==> src/rtl/scpu_spi_lat_receiver.sv <==
// scpu_spi_lat_receiver: rebuilds the CPU's two-phase SPI configuration
// stream (SCLK1 capture, SCLK2 shift, LAT commit) into a parallel word.
//
// Ports:
//   CLK, RST_N        system clock, synchronous active-low reset
//   SCLK1, SCLK2      phase-1 capture / phase-2 shift clocks (asynchronous)
//   LAT               frame latch strobe (asynchronous)
//   SPI_SO            serial data, MSB first (asynchronous)
//   DOUT              last committed configuration word
//   DOUT_VLD          one-cycle pulse when DOUT is updated
//   FRAME_ERR         sticky protocol-error flag
//   BIT_CNT           bits shifted into the current frame (saturating)
//   BUSY              a frame is in progress
module scpu_spi_lat_receiver #(
    parameter int DATA_WIDTH  = 16,
    parameter int SYNC_STAGES = 2,
    parameter int CNT_WIDTH   = $clog2(DATA_WIDTH + 2)
) (
    input  logic                  CLK,
    input  logic                  RST_N,
    input  logic                  SCLK1,
    input  logic                  SCLK2,
    input  logic                  LAT,
    input  logic                  SPI_SO,
    output logic [DATA_WIDTH-1:0] DOUT,
    output logic                  DOUT_VLD,
    output logic                  FRAME_ERR,
    output logic [CNT_WIDTH-1:0]  BIT_CNT,
    output logic                  BUSY
);

    typedef enum logic [1:0] {
        S_IDLE,
        S_CAPT,
        S_SHFT,
        S_CMT
    } state_e;

    localparam logic [CNT_WIDTH-1:0] CNT_FULL = CNT_WIDTH'(DATA_WIDTH);
    localparam logic [CNT_WIDTH-1:0] CNT_MAX  = CNT_WIDTH'(DATA_WIDTH + 1);

    // ------------------------------------------------------------------
    // Input synchronisers and edge-detect history
    // ------------------------------------------------------------------
    logic [SYNC_STAGES-1:0] sclk1_sync_q;
    logic [SYNC_STAGES-1:0] sclk2_sync_q;
    logic [SYNC_STAGES-1:0] lat_sync_q;
    logic [SYNC_STAGES-1:0] so_sync_q;
    logic                   sclk1_prev_q;
    logic                   sclk2_prev_q;
    logic                   lat_prev_q;

    always_ff @(posedge CLK) begin
        if (!RST_N) begin
            sclk1_sync_q <= '0;
            sclk2_sync_q <= '0;
            lat_sync_q   <= '0;
            so_sync_q    <= '0;
            sclk1_prev_q <= 1'b0;
            sclk2_prev_q <= 1'b0;
            lat_prev_q   <= 1'b0;
        end else begin
            sclk1_sync_q <= {sclk1_sync_q[SYNC_STAGES-2:0], SCLK1};
            sclk2_sync_q <= {sclk2_sync_q[SYNC_STAGES-2:0], SCLK2};
            lat_sync_q   <= {lat_sync_q[SYNC_STAGES-2:0], LAT};
            so_sync_q    <= {so_sync_q[SYNC_STAGES-2:0], SPI_SO};
            sclk1_prev_q <= sclk1_sync_q[SYNC_STAGES-1];
            sclk2_prev_q <= sclk2_sync_q[SYNC_STAGES-1];
            lat_prev_q   <= lat_sync_q[SYNC_STAGES-1];
        end
    end

    logic sclk1_s;
    logic sclk2_s;
    logic lat_s;
    logic so_s;
    logic sclk1_rise;
    logic sclk2_rise;
    logic lat_rise;

    assign sclk1_s = sclk1_sync_q[SYNC_STAGES-1];
    assign sclk2_s = sclk2_sync_q[SYNC_STAGES-1];
    assign lat_s   = lat_sync_q[SYNC_STAGES-1];
    // Data comes out of the same stage as SCLK1 so capture sees the
    // value that was on the pin alongside the SCLK1 edge.
    assign so_s    = so_sync_q[SYNC_STAGES-1];

    assign sclk1_rise = sclk1_s & ~sclk1_prev_q;
    assign sclk2_rise = sclk2_s & ~sclk2_prev_q;
    assign lat_rise   = lat_s & ~lat_prev_q;

    // ------------------------------------------------------------------
    // Frame state
    // ------------------------------------------------------------------
    state_e                 state_q,  state_d;
    logic [DATA_WIDTH-1:0]  shreg_q,  shreg_d;
    logic                   master_q, master_d;
    logic [CNT_WIDTH-1:0]   cnt_q,    cnt_d;
    logic [DATA_WIDTH-1:0]  dout_q,   dout_d;
    logic                   vld_q,    vld_d;
    logic                   err_q,    err_d;
    logic                   viol;

    always_ff @(posedge CLK) begin
        if (!RST_N) begin
            state_q  <= S_IDLE;
            shreg_q  <= '0;
            master_q <= 1'b0;
            cnt_q    <= '0;
            dout_q   <= '0;
            vld_q    <= 1'b0;
            err_q    <= 1'b0;
        end else begin
            state_q  <= state_d;
            shreg_q  <= shreg_d;
            master_q <= master_d;
            cnt_q    <= cnt_d;
            dout_q   <= dout_d;
            vld_q    <= vld_d;
            err_q    <= err_d;
        end
    end

    // Phase-order violations abort the frame ahead of any other event.
    assign viol = (sclk1_rise & sclk2_rise)
                | ((state_q == S_CAPT) & (sclk1_rise | lat_rise))
                | (((state_q == S_IDLE) | (state_q == S_SHFT))
                   & sclk2_rise);

    always_comb begin
        state_d  = state_q;
        shreg_d  = shreg_q;
        master_d = master_q;
        cnt_d    = cnt_q;
        dout_d   = dout_q;
        vld_d    = 1'b0;
        err_d    = err_q;

        if (viol) begin
            err_d   = 1'b1;
            cnt_d   = '0;
            state_d = S_IDLE;
        end else begin
            unique case (state_q)
                S_IDLE: begin
                    if (lat_rise) begin
                        // Latch with nothing shifted: flag, stay idle.
                        err_d = 1'b1;
                    end else if (sclk1_rise) begin
                        master_d = so_s;
                        state_d  = S_CAPT;
                    end
                end
                S_CAPT: begin
                    if (sclk2_rise) begin
                        shreg_d = {shreg_q[DATA_WIDTH-2:0], master_q};
                        // Saturate one past full so overflow is
                        // distinguishable from an exact frame.
                        cnt_d   = (cnt_q == CNT_MAX) ? CNT_MAX
                                                     : cnt_q + 1'b1;
                        state_d = S_SHFT;
                    end
                end
                S_SHFT: begin
                    if (lat_rise) begin
                        state_d = S_CMT;
                    end else if (sclk1_rise) begin
                        master_d = so_s;
                        state_d  = S_CAPT;
                    end
                end
                S_CMT: begin
                    if (cnt_q == CNT_FULL) begin
                        dout_d = shreg_q;
                        vld_d  = 1'b1;
                    end else begin
                        err_d = 1'b1;
                    end
                    cnt_d   = '0;
                    state_d = S_IDLE;
                end
            endcase
        end
    end

    assign DOUT      = dout_q;
    assign DOUT_VLD  = vld_q;
    assign FRAME_ERR = err_q;
    assign BIT_CNT   = cnt_q;
    assign BUSY      = (state_q != S_IDLE);

endmodule

==> config.mk <==
export PLATFORM = ihp-sg13g2
export DESIGN_NAME = scpu_spi_lat_receiver
export DESIGN_NICKNAME = d
export VERILOG_FILES = /design/src/rtl/scpu_spi_lat_receiver.sv
export SDC_FILE = /design/constraint.sdc
export NUM_CORES = 1
export LEC_CHECK = 0
export BUFFER_PORTS_ARGS = -buffer_cell sg13g2_buf_2
export CORE_ASPECT_RATIO = 0.5
export CORE_MARGIN = 20
export CORE_UTILIZATION = 51
export DETAILED_ROUTE_END_ITERATION = 12
export GPL_TIMING_DRIVEN = 1
export PLACE_DENSITY = 0.8
export SLEW_MARGIN = 20
export SYNTH_ARGS = -nofsm -noshare
export SYNTH_HDL_FRONTEND = slang
export SYNTH_SLANG_ARGS = --single-unit
==> constraint.sdc <==
create_clock -name CLK -period 1.2 [get_ports CLK]
set_input_delay 0.06 -clock CLK [delete_from_list [all_inputs] [get_ports CLK]]
set_output_delay 0.06 -clock CLK [all_outputs]
set_load 0.01 [all_outputs]
=== After elaboration in Yosys (flattened, before gate mapping) ===
Cells that the tools add are included.

* Logic and storage cells: 67
* Input port bits: 6
* Register bits after elaboration: 53
* Output and inout port bits: 24

* Equal/unequal tests: 9
* Add/subtract/negate cells: 1
* Bitwise operators: 17
* Reductions and logical operators: 13
* Muxes and demuxes: 13

{| class="wikitable"
|+ Operators by type and width
! operator !! count
|-
| $eq A5 B5 Y1 const B || 2
|-
| $mux W5 || 2
|-
| $pmux W5 S2 || 1
|-
| $reduce_and A3 Y1 || 3
|-
| $mux W2 || 4
|-
| $pmux W2 S4 || 1
|-
| $not A1 Y1 || 7
|-
| $and A1 B1 Y1 || 6
|-
| $ne A3 B3 Y1 const B || 2
|-
| $add A5 B1 Y5 const B || 1
|-
| $eq A2 B2 Y1 const B || 2
|-
| $mux W1 || 4
|-
| $ne A2 B2 Y1 const B || 2
|-
| $or A1 B1 Y1 || 4
|-
| $reduce_and A2 Y1 || 2
|-
| $reduce_and A4 Y1 || 1
|-
| $reduce_bool A2 Y1 || 2
|-
| $reduce_or A2 Y1 || 2
|-
| $reduce_bool A3 Y1 || 1
|-
| $reduce_or A3 Y1 || 1
|-
| $eq A2 B1 Y1 const B || 1
|-
| $logic_not A2 Y1 || 1
|-
| $pmux W1 S2 || 1
|}

=== Logic depth before layout (Yosys ltp) ===
Gate-level depths: netlist (run 1).

* Depth in word-level cells: 8
* Depth in mapped cells: 7
* Depth with buffers taken out: 4

=== Least setup slack after synthesis (run 1) ===
Ideal clock, no wire load.

* Kind: register to register
* From: register cnt_q[1], in the netlist BIT_CNT[1]
* To: register dout_q[10], in the netlist DOUT[10]
* Library setup time: 0.122 ns
* Buffers on the path: 1
* Stages on the path, launching flop included: 6
* Path slack: 0.030 ns
* Clock period less this slack: 1.170 ns
* Arrival time: 1.048 ns
* Required time: 1.078 ns
* Cell sequence: dfrbpq_1 -> nor2_2 -> nand3_1 -> nor3_2 -> buf_8 -> mux2_1

* Word-level cells in the longest chain between the ends: 2

{| class="wikitable"
|+ RTL lines
! element !! RTL line !! text
|-
| start, declared || 98 || <nowiki>logic [CNT_WIDTH-1:0] cnt_q, cnt_d;</nowiki>
|-
| start signal, assigned || 117 || <nowiki>cnt_q <= cnt_d;</nowiki>
|-
| $eq A5 B5 Y1 || 173 || <nowiki>if (cnt_q == CNT_FULL) begin</nowiki>
|-
| $reduce_and A3 Y1 (no source line) || -- ||
|-
| end signal, assigned || 118 || <nowiki>dout_q <= dout_d;</nowiki>
|-
| end, declared || 99 || <nowiki>logic [DATA_WIDTH-1:0] dout_q, dout_d;</nowiki>
|}

Every way passes these cells.
A chain may end at the register's enable or synchronous reset.

=== Worst setup path after layout (run 1) ===
* From: register state_q[1]
* To: register dout_q[3], in the netlist DOUT[3]

* Word-level cells in the longest chain between the ends: 6
* Elaborated cells on any way between the ends: 11
* Classes of those cells: eq/ne: 3; bitwise: 6; reduce/logical: 2

{| class="wikitable"
|+ RTL lines
! element !! RTL line !! text
|-
| start, declared || 95 || <nowiki>state_e state_q, state_d;</nowiki>
|-
| start signal, assigned || 114 || <nowiki>state_q <= state_d;</nowiki>
|-
| $eq A2 B1 Y1 (tied with other cells) || 126 || <nowiki>| ((state_q == S_CAPT) & (sclk1_rise | lat_rise))</nowiki>
|-
| $and A1 B1 Y1 or $or A1 B1 Y1 (tied branches) || 126, 127 ||
|-
| $or A1 B1 Y1 or $and A1 B1 Y1 (tied branches) || 126, 128 ||
|-
| $or A1 B1 Y1 || 127 || <nowiki>| (((state_q == S_IDLE) | (state_q == S_SHFT))</nowiki>
|-
| $not A1 Y1 (no source line) || -- ||
|-
| $reduce_and A3 Y1 (no source line) (*) || -- ||
|}

Every way passes the cells marked *; elsewhere a longest branch is shown, timed or not.

==> results.sh, run 1 <==
export IMPL_outcome="complete, no violations"
export IMPL_clk_latency_ns=0.23
export IMPL_synth_comb_area_leader="simple AND/OR/NAND/NOR gates"
export IMPL_wirelength_um=6390
export IMPL_drive_gt1_share_pct=18.1
export IMPL_slew_viol_final=0
export IMPL_ir_drop_v=0.00608
export IMPL_grt_max_degree=9
export IMPL_portBuffers=29
export IMPL_row_count=16
export IMPL_grt_pass1_wl_um=10200
export IMPL_instances_no_fill=309
export IMPL_antenna_cells=0
export IMPL_rsz0062_at_grt="false"
export IMPL_design_area_sq_mm=0.00523
export IMPL_grt_ovfl_total=0
export IMPL_synth_xor_area_share_pct=0.672
export IMPL_cts_root_buf="buf_4"
export IMPL_finalSetupViolations=0
export IMPL_drcViolationCount=0
export IMPL_clock_fmax_ghz=0.896
export IMPL_seqCellArea_sq_mm=0.00260
export IMPL_cp_start_kind="flop"
export IMPL_power_share_switching_pct=13.4
export IMPL_post_cts_setup_buffers=0
export IMPL_antenna_left=0
export IMPL_clkSlewWorstSetupHoldPaths_ns=0.05
export IMPL_io_pins=30
export IMPL_initial_core_util_pct=55.1
export IMPL_cts_sinks=53
export IMPL_critPathRequiredTime_ns=1.31
export IMPL_core_sq_mm=0.00784
export IMPL_nets=314
export IMPL_min_period_ns=1.12
export IMPL_syn_inst=202
export IMPL_power_switching_uw=421
export IMPL_hold_viol=0
export IMPL_min_delay_path_depth=3
export IMPL_slew_headroom_pct=87.5
export IMPL_pwr_share_comb_pct=3.0
export IMPL_cts_tree="built"
export IMPL_finClkSkew_ns=0.00407
export IMPL_synth_compound_area_share_pct=3.70
export IMPL_holdBufCountCts=4
export IMPL_fillers=370
export IMPL_vias=1512
export IMPL_muxShareOfSynthArea_pct=14.2
export IMPL_power_frac_seq_pct=76.6
export IMPL_dr_pass1_iters=4
export IMPL_multi_input_area_sq_mm=0.00155
export IMPL_syn_to_final_growth_pct=21.0
export IMPL_p_leak_uw=0.193
export IMPL_finalCritPeriodShare_pct=93.0
export IMPL_drv_fanout=0
export IMPL_avgSynthCellArea_sq_um=21.4
export IMPL_antenna_found_initial=0
export IMPL_die_w_um=170
export IMPL_cap_violations=0
export IMPL_synth_seq_area_share_pct=60.1
export IMPL_ys_ff_latch=53
export IMPL_cp_end_kind="flop"
export IMPL_p_int_uw=2720
export IMPL_r2r_cells=5
export IMPL_power_density_mw_per_mm2=601
export IMPL_dp_cells=293
export IMPL_synth_simple_gate_area_share_pct=17.3
export IMPL_cp_max_fo=8
export IMPL_die_h_um=105
export IMPL_post_cts_resized=0
export IMPL_p_clk_share_pct=20.4
export IMPL_num_tap_cells=0
export IMPL_grt_usage_pct=5.14
export IMPL_final_cell_mix="dfrbpq_1, tiehi, and2_1"
export IMPL_numCtsBuffers=9
export IMPL_clockBufferDepth=2
export IMPL_synth_area_sq_mm=0.00432
export IMPL_hold_path_class="in2reg"
export IMPL_cts_htree_levels=3
export IMPL_grt_pass1_vias=1654
export IMPL_drt_iter0_drc=51
export IMPL_place_area_sq_mm=0.00501
export IMPL_cp_arrival_ns=1.23
export IMPL_tightest_slew_ns=0.314
export IMPL_post_drt_wl_per_cell_um=20.7
export IMPL_final_setup_tns_ns=0
export IMPL_ys_types=28
export IMPL_via_per_inst=4.89
export IMPL_dp_hpwl_um=5070
export IMPL_place_gp_congestion=0.480
export IMPL_die_area_sq_mm=0.0179
export IMPL_worstSetupPathType="reg2reg"
export IMPL_yosys_warnings=1
[kinds of logic (layout without fill, tap and decap cells)]
logic type                Yosys count  in the layout
and+or+nand+nor                    80             80
xor gates and xnor gates            2              2
DFF                                53             53
AOI/OAI and AO/OA                  17             17
other                               1             53
muxes                              33             33
buffers and inverters              16             71
[area by class of cell]
| type | count | area share [%] |
|---|---|---|
| clock buffer | 9 | 2.50 |
| tie | 53 | 7.36 |
| clock inverter | 3 | 0.313 |
| inverter | 6 | 0.729 |
| sequential | 53 | 49.7 |
| multi-input combinational | 132 | 29.6 |
| timing repair buffer | 53 | 9.83 |
[registers in the layout, summed over array words and instances (netlist names), 2 cells and up]
| name | flops |
|---|---|
| BIT_CNT | 5 |
| DOUT | 16 |
| lat_sync_q | 2 |
| sclk1_sync_q | 2 |
| sclk2_sync_q | 2 |
| shreg_q | 16 |
| so_sync_q | 2 |
| state_q | 2 |
[stage by stage]
step / total power (uW) / utilization [%] / setup WS (ns) / hold WS [ns]
6_report: 3140 / 66.7 / 0.0837 / 0.173
5_1_grt: 3240 / 66.7 / 0.0306 / 0.186
4_1_cts: 3170 / 66.7 / 0.0810 / 0.174
3_3_place_gp: 2520 / 64.0 / 0.153 / 0.216
3_5_place_dp: 2520 / 64.0 / 0.0997 / 0.216
2_1_floorplan: 2500 / - / 0.0301 / 0.151
[worst max-delay path: stages (launching register included)]
cell	delay, ns
dfrbpq_1	0.26
and2_1	0.15
o21ai_1	0.07
nor3_2	0.12
buf_2	0.19
mux2_2	0.21
[cell usage after synthesis]
cell | count | area share [%]
nor2_1 | 6 | 1.0
nor4_1 | 4 | 1.0
nor2_2 | 1 | 0.25
mux2_2 | 7 | 3.2
buf_4 | 2 | 0.67
nand2_1 | 3 | 0.50
and4_2 | 2 | 0.76
mux2_1 | 26 | 11
and2_1 | 47 | 9.9
buf_8 | 2 | 1.1
nand3_1 | 4 | 0.84
a21oi_1 | 9 | 1.9
dfrbpq_1 | 53 | 60
a221oi_1 | 1 | 0.34
buf_2 | 2 | 0.42
xnor2_1 | 2 | 0.67
tiehi | 1 | 0.17
inv_4 | 1 | 0.25
o21ai_1 | 7 | 1.5
nor2b_1 | 3 | 0.63
nand2b_1 | 5 | 1.1
dlygate4sd2_1 | 1 | 0.34
or3_1 | 1 | 0.29
inv_1 | 5 | 0.63
nand4_1 | 1 | 0.25
nor3_1 | 2 | 0.42
nor3_2 | 1 | 0.38
buf_1 | 3 | 0.50
[worst paths after layout]
kind / startpoint / to / slack [ns]
max reg2reg: state_q[1]$_SDFFE_PP0P_ / DOUT[3]$_SDFFE_PN0P_ / 0.08
min: RST_N / DOUT_VLD$_SDFF_PP0_ / 0.17
max: state_q[1]$_SDFFE_PP0P_ / DOUT[3]$_SDFFE_PN0P_ / 0.08
min reg2reg: sclk2_sync_q[0]$_SDFF_PN0_ / sclk2_sync_q[1]$_SDFF_PN0_ / 0.27
[power groups by stage]
stage / clock network (uW) / logic [uW] / registers (uW)
2_1_floorplan: 0 / 63.5 / 2440
3_3_place_gp: 0 / 80.7 / 2440
3_5_place_dp: 0 / 83.2 / 2440
4_1_cts: 676 / 91.0 / 2410
5_1_grt: 731 / 107 / 2400
6_report: 642 / 93.4 / 2410
[layer usage]
metal | global-route usage (%) | part of all wire, % | routed length [um]
Metal5 | 0 | 0 | 0
Metal4 | 0 | 2.9 | 186
Metal3 | 7.35 | 39 | 2490
Metal2 | 14.1 | 58 | 3710
(Power assumes the default switching activity.)
==> inputs of run 2 (changes only) <==
Settings changed: CTS_BUF_LIST set to sg13g2_buf_8, SETUP_SLACK_MARGIN set to 0.2.
==> run 2 against run 1 <==
Routed wire length rose by 13%. Final cell count rose by 4.5%. Critical path depth rose by 1. Clock power rose by 50%. Combinational power rose by 11%. Die area did not move. Sequential cell count did not move. Largest cell class unchanged. Largest power group unchanged.
==> results.sh, run 2 (synthesis results as in run 1) <==
export IMPL_clockBufferDepth=2
export IMPL_r2r_end="shreg_q[3]$_SDFFE_PN0P_"
export IMPL_power_uw=3490
export IMPL_drt_iter0_drc=98
export IMPL_top_layer="Metal4"
export IMPL_antenna_left=0
export IMPL_power_density_mw_per_mm2=624
export IMPL_hold_viol=0
export IMPL_cp_max_fo=8
export IMPL_io_pins=30
export IMPL_wl_metal4_um=373
export IMPL_cts_tree="built"
export IMPL_timing_final_ws_setup_ns=0.154
export IMPL_vias=1713
export IMPL_cts_htree_levels=3
export IMPL_cp_arrival_ns=1.10
export IMPL_num_tap_cells=0
export IMPL_worstSetupPathType="reg2reg"
export IMPL_pre_cts_slack_ns=0.0310
export IMPL_critPathCapture="shreg_q[3]$_SDFFE_PN0P_"
export IMPL_grt_pass1_vias=1747
export IMPL_final_common_cell="tiehi"
export IMPL_crit_start="state_q[1]$_SDFFE_PP0P_"
export IMPL_grt_ovfl_total=0
export IMPL_antenna_cells=0
export IMPL_r2r_cells=6
export IMPL_cp_end_kind="flop"
export IMPL_holdWs_ns=0.0349
export IMPL_via_per_inst=5.30
export IMPL_wirelength_um=7200
export IMPL_p_leak_uw=0.183
export IMPL_slew_headroom_pct=92.5
export IMPL_nets=328
export IMPL_dr_pass1_iters=4
export IMPL_cts_root_buf="buf_8"
export IMPL_grt_max_degree=9
export IMPL_critPathRequiredTime_ns=1.26
export IMPL_drive_gt1_share_pct=24.5
export IMPL_final_setup_tns_ns=0
export IMPL_r2r_start="state_q[1]$_SDFFE_PP0P_"
export IMPL_drcViolationCount=0
export IMPL_instances_no_fill=323
export IMPL_grt_usage_pct=5.69
export IMPL_die_w_um=170
export IMPL_finalCritPeriodShare_pct=87.2
export IMPL_outcome="complete, no violations"
export IMPL_finalSetupViolations=0
export IMPL_routedLengthmetal2_um=4220
export IMPL_syn_to_final_growth_pct=29.5
export IMPL_place_gp_congestion=0.476
export IMPL_slew_viol_final=0
export IMPL_cap_violations=0
export IMPL_die_area_sq_mm=0.0179
export IMPL_antenna_found_initial=0
export IMPL_die_h_um=105
export IMPL_ir_drop_v=0.00650
export IMPL_numCtsBuffers=9
export IMPL_tightest_slew_ns=0.188
export IMPL_drv_fanout=0
export IMPL_holdBufCountCts=0
export IMPL_hold_path_class="in2reg"
export IMPL_dp_cells=292
export IMPL_clock_fmax_ghz=0.956
export IMPL_row_count=16
export IMPL_grt_pass1_wl_um=11100
export IMPL_route_metal3_wl_um=2610
export IMPL_core_sq_mm=0.00784
export IMPL_clkSlewWorstSetupHoldPaths_ns=0.03
export IMPL_min_period_ns=1.05
export IMPL_rsz0062_at_grt="true"
export IMPL_portBuffers=29
export IMPL_dp_hpwl_um=4970
export IMPL_clk_latency_ns=0.18
export IMPL_initial_core_util_pct=55.1
export IMPL_finClkSkew_ns=0.00245
export IMPL_post_drt_wl_per_cell_um=22.3
export IMPL_rrSetupSlack_ns=0.15
export IMPL_final_cell_mix="tiehi, dfrbpq_1, and2_1"
export IMPL_cp_start_kind="flop"
export IMPL_cts_sinks=53
## run 2: cell count changes in the layout (fill, tap and decap cells not counted), moves of 3 or more
cell           previous run  this run
dfrbpq_2                  0         5
nor2b_1                   3         0
buf_1                    14        24
nor2b_2                   0         3
dlygate4sd3_1             4         0
buf_8                     2        16
dfrbpq_1                 53        48
buf_4                     9         0
## run 2: area by class of cell
type	instances	area [sq um]
clock buffers	9	212
fillers	334	2250
clock inverters	3	16.3
inverters	6	41.7
tie cells	53	385
repair buffers	67	738
flip-flops and latches	53	2610
multi-input cells	132	1590
## run 2: repair_timing
action	CTS	global route
setup buffers	13	6
gates resized for setup	16	17
pin swaps	2	4
gates cloned	0	0
setup endpoints to repair	37	40
## run 2: worst min-delay path by stage
stage | start | endpoint | cells past startpoint
final | SCLK2 | sclk2_sync_q[0]$_SDFF_PN0_ | 2
after detailed placement | SCLK2 | sclk2_sync_q[0]$_SDFF_PN0_ | 2
after floorplan | LAT | lat_sync_q[0]$_SDFF_PN0_ | 1
after global placement | LAT | lat_sync_q[0]$_SDFF_PN0_ | 2
after CTS | SCLK2 | sclk2_sync_q[0]$_SDFF_PN0_ | 2
after global routing | SPI_SO | so_sync_q[0]$_SDFF_PN0_ | 2
## run 2: metal layers
metal,GRT usage (%),vias to the layer above
Metal5,0,-
Metal4,0.237,0
Metal3,7.25,56
Metal2,16.6,745
Metal1,-,912
## run 2: per-stage QoR
| stage | util, % | instance area, sq um |
|---|---|---|
| finish | 71.3 | 5590 |
| global route | 71.3 | 5590 |
| CTS | 69.5 | 5450 |
| detailed placement | 63.7 | 4990 |
| global placement | 63.7 | 4990 |
| floorplan | - | 4710 |
## run 2: power by group
part / total (uW) / internal (uW) / switching (uW)
sequential: 2420 / 2410 / 7.57
combinational: 104 / 38.2 / 65.6
clock: 965 / 559 / 406
## run 2: worst max-delay path: stages (launching register included)
cell      delay (ns)
dfrbpq_2        0.20
nand2b_2        0.12
nor4_2          0.17
buf_2           0.12
buf_8           0.08
buf_16          0.08
mux2_1          0.16
==> inputs of run 3 (changes only) <==
Settings changed: ABC_AREA set to 1, GPL_TIMING_DRIVEN 1 to not set, PLACE_DENSITY 0.8 to 0.79.
==> run 3 against run 2 <==
Routed wire length up 3.8%. Fmax down 0.65%. Worst setup slack worse by 0.0069 ns. Synthesized cell count up 55%. Via count up 22%. Worst hold slack worse by 0.0059 ns. Utilization down 3.2 points. Critical path type unchanged. Critical endpoint is now DOUT[0]$_SDFFE_PN0P_. Largest power group unchanged.
==> results.sh, run 3 <==
export IMPL_drcViolationCount=0
export IMPL_drv_fanout=0
export IMPL_cts_root_buf="buf_8"
export IMPL_synth_compound_area_share_pct=2.15
export IMPL_wl_metal4_um=240
export IMPL_critPathTopFamily="simple AND/OR/NAND/NOR gates"
export IMPL_grt_usage_pct=5.58
export IMPL_clkSlewWorstSetupHoldPaths_ns=0.03
export IMPL_crit_start="BIT_CNT[4]$_SDFFE_PP0P_"
export IMPL_synth_seq_area_share_pct=55.8
export IMPL_via_per_inst=4.84
export IMPL_portBuffers=29
export IMPL_syn_to_final_growth_pct=26.9
export IMPL_ys_flop_type="dfrbpq_1"
export IMPL_core_sq_mm=0.00867
export IMPL_critPathRequiredTime_ns=1.25
export IMPL_crit_path_frequent_cell="nand2_2"
export IMPL_clockBufferDepth=2
export IMPL_synth_simple_gate_area_share_pct=34.5
export IMPL_antenna_found_initial=0
export IMPL_utilization_pct=68.1
export IMPL_finalCritPeriodShare_pct=87.8
export IMPL_hp_start="SCLK2"
export IMPL_ir_drop_v=0.00665
export IMPL_synth_area_sq_mm=0.00465
export IMPL_r2r_start="BIT_CNT[4]$_SDFFE_PP0P_"
export IMPL_outcome="complete, no violations"
export IMPL_nets=434
export IMPL_die_w_um=175
export IMPL_dp_hpwl_um=5480
export IMPL_synth_comb_area_leader="simple AND/OR/NAND/NOR gates"
export IMPL_routedLengthmetal2_um=4020
export IMPL_final_common_cell="nand2_1"
export IMPL_cts_tree="built"
export IMPL_grt_max_degree=9
export IMPL_cts_sinks=53
export IMPL_clk_latency_ns=0.17
export IMPL_io_pins=30
export IMPL_final_setup_tns_ns=0
export IMPL_route_metal3_wl_um=3210
export IMPL_power_uw=3540
export IMPL_grt_ovfl_total=0
export IMPL_ys_ff_latch=53
export IMPL_power_density_mw_per_mm2=600
export IMPL_cp_start_kind="flop"
export IMPL_syn_inst=314
export IMPL_synthDominantCellAreaShare_pct=55.8
export IMPL_cap_violations=0
export IMPL_cp_end_kind="flop"
export IMPL_post_drt_wl_per_cell_um=17.3
export IMPL_final_cell_mix="nand2_1, tiehi, dfrbpq_1"
export IMPL_slew_viol_final=0
export IMPL_initial_core_util_pct=53.7
export IMPL_avgSynthCellArea_sq_um=14.8
export IMPL_worstSetupPathType="reg2reg"
export IMPL_rrSetupSlack_ns=0.15
export IMPL_antenna_cells=0
export IMPL_row_count=17
export IMPL_antenna_left=0
export IMPL_ys_types=20
export IMPL_hold_viol=0
export IMPL_tightest_slew_ns=0.151
export IMPL_pre_cts_slack_ns=0.0559
export IMPL_clock_fmax_ghz=0.950
export IMPL_cp_arrival_ns=1.10
export IMPL_dr_pass1_iters=4
export IMPL_yosysMostFrequentCell="nand2_1"
export IMPL_cts_htree_levels=3
export IMPL_die_h_um=108
export IMPL_hold_path_class="in2reg"
export IMPL_muxShareOfSynthArea_pct=0
export IMPL_finClkSkew_ns=0.00529
export IMPL_cp_cell_sequence="inv_2 -> nor3_2 -> nand2_2 -> nor2_2 -> nand2_2 -> buf_1 -> nand2b_1 -> nor2b_1"
export IMPL_p_leak_uw=0.205
export IMPL_grt_pass1_vias=2091
export IMPL_timing_final_ws_setup_ns=0.147
export IMPL_drive_gt1_share_pct=20.8
export IMPL_place_gp_congestion=0.482
export IMPL_wirelength_um=7470
export IMPL_cp_max_fo=4
export IMPL_drt_iter0_drc=145
export IMPL_ys_top_cells_by_area="dfrbpq_1, nand2_1, nor2_1, inv_1, nand3_1"
export IMPL_yosys_warnings=1
export IMPL_vias=2097
export IMPL_rsz0062_at_grt="true"
export IMPL_synth_common_cells="nand2_1, dfrbpq_1, nor2_1, inv_1, nand3_1"
export IMPL_worst_path_max_delay_cell="dfrbpq_2"
export IMPL_grt_pass1_wl_um=12000
export IMPL_numCtsBuffers=9
export IMPL_finalSetupViolations=0
export IMPL_synth_xor_area_share_pct=0
export IMPL_cp_slowest_stage_delay_ns=0.19
export IMPL_die_area_sq_mm=0.0188
export IMPL_slew_headroom_pct=94.0
export IMPL_num_tap_cells=0
export IMPL_synth_largest_area_cell="dfrbpq_1"
export IMPL_path_buf_inv=2
export IMPL_min_period_ns=1.05
-- run 3: changes by cell type after synthesis, sizes merged, moves of 19 or more --
cell / change
nand2: +81
and2: -46
nor2: +38
inv: +36
mux2: -33
nand3: +19
-- run 3: worst paths after layout --
check / to / cells past startpoint
setup / recovery: DOUT[0]$_SDFFE_PN0P_ / 8
hold / removal: sclk2_sync_q[0]$_SDFF_PN0_ / 3
setup reg to reg: DOUT[0]$_SDFFE_PN0P_ / 8
hold reg to reg: lat_sync_q[1]$_SDFF_PN0_ / 2
-- run 3: logic make-up after synthesis --
| logic type | after synthesis |
|---|---|
| DFF | 53 |
| other | 1 |
| AOI/OAI and AO/OA | 11 |
| buffers and inverters | 54 |
| and+or+nand+nor | 195 |
-- run 3: layout make-up --
class,count,area (sq um)
fill,434,2770
multi-input combinational,206,1750
sequential,53,2610
tie,53,385
timing repair buffer,63,671
clock inverter,7,38.1
clock buffer,9,212
inverter,42,234
-- run 3: what timing repair did --
| item | in CTS | in global routing |
|---|---|---|
| endpoints found under the setup margin | 33 | 35 |
| resized for setup | 22 | 16 |
| setup buffers | 5 | 7 |
| pin swaps | 5 | 4 |
| hold buffers | 0 | 0 |
-- run 3: per-layer routing --
metal	part of all wire, %	up-vias	GRT usage [%]
Metal5	0	-	0
Metal3	43	57	9.07
Metal4	3.2	0	0
Metal1	-	1163	-
Metal2	54	877	14.0
-- run 3: report_power, final --
| group | total, uW | switching [uW] | internal (uW) |
|---|---|---|---|
| logic | 120 | 80.3 | 39.7 |
| clock network | 994 | 424 | 570 |
| registers | 2430 | 8.13 | 2420 |
-- run 3: stage by stage --
step                      std cells  cell area, sq um  hold WS [ns]
after floorplan                 366              5040         0.143
after global placement          405              5390         0.208
after detailed placement        405              5390         0.213
after CTS                       426              5760        0.0199
after global routing            433              5900        0.0224
final                           433              5900        0.0291
-- run 3: worst register-to-register path: stages (launching register included) --
cell	delay, ns
dfrbpq_2	0.19
inv_2	0.03
nor3_2	0.10
nand2_2	0.07
nor2_2	0.11
nand2_2	0.17
buf_1	0.13
nand2b_1	0.04
nor2b_1	0.09
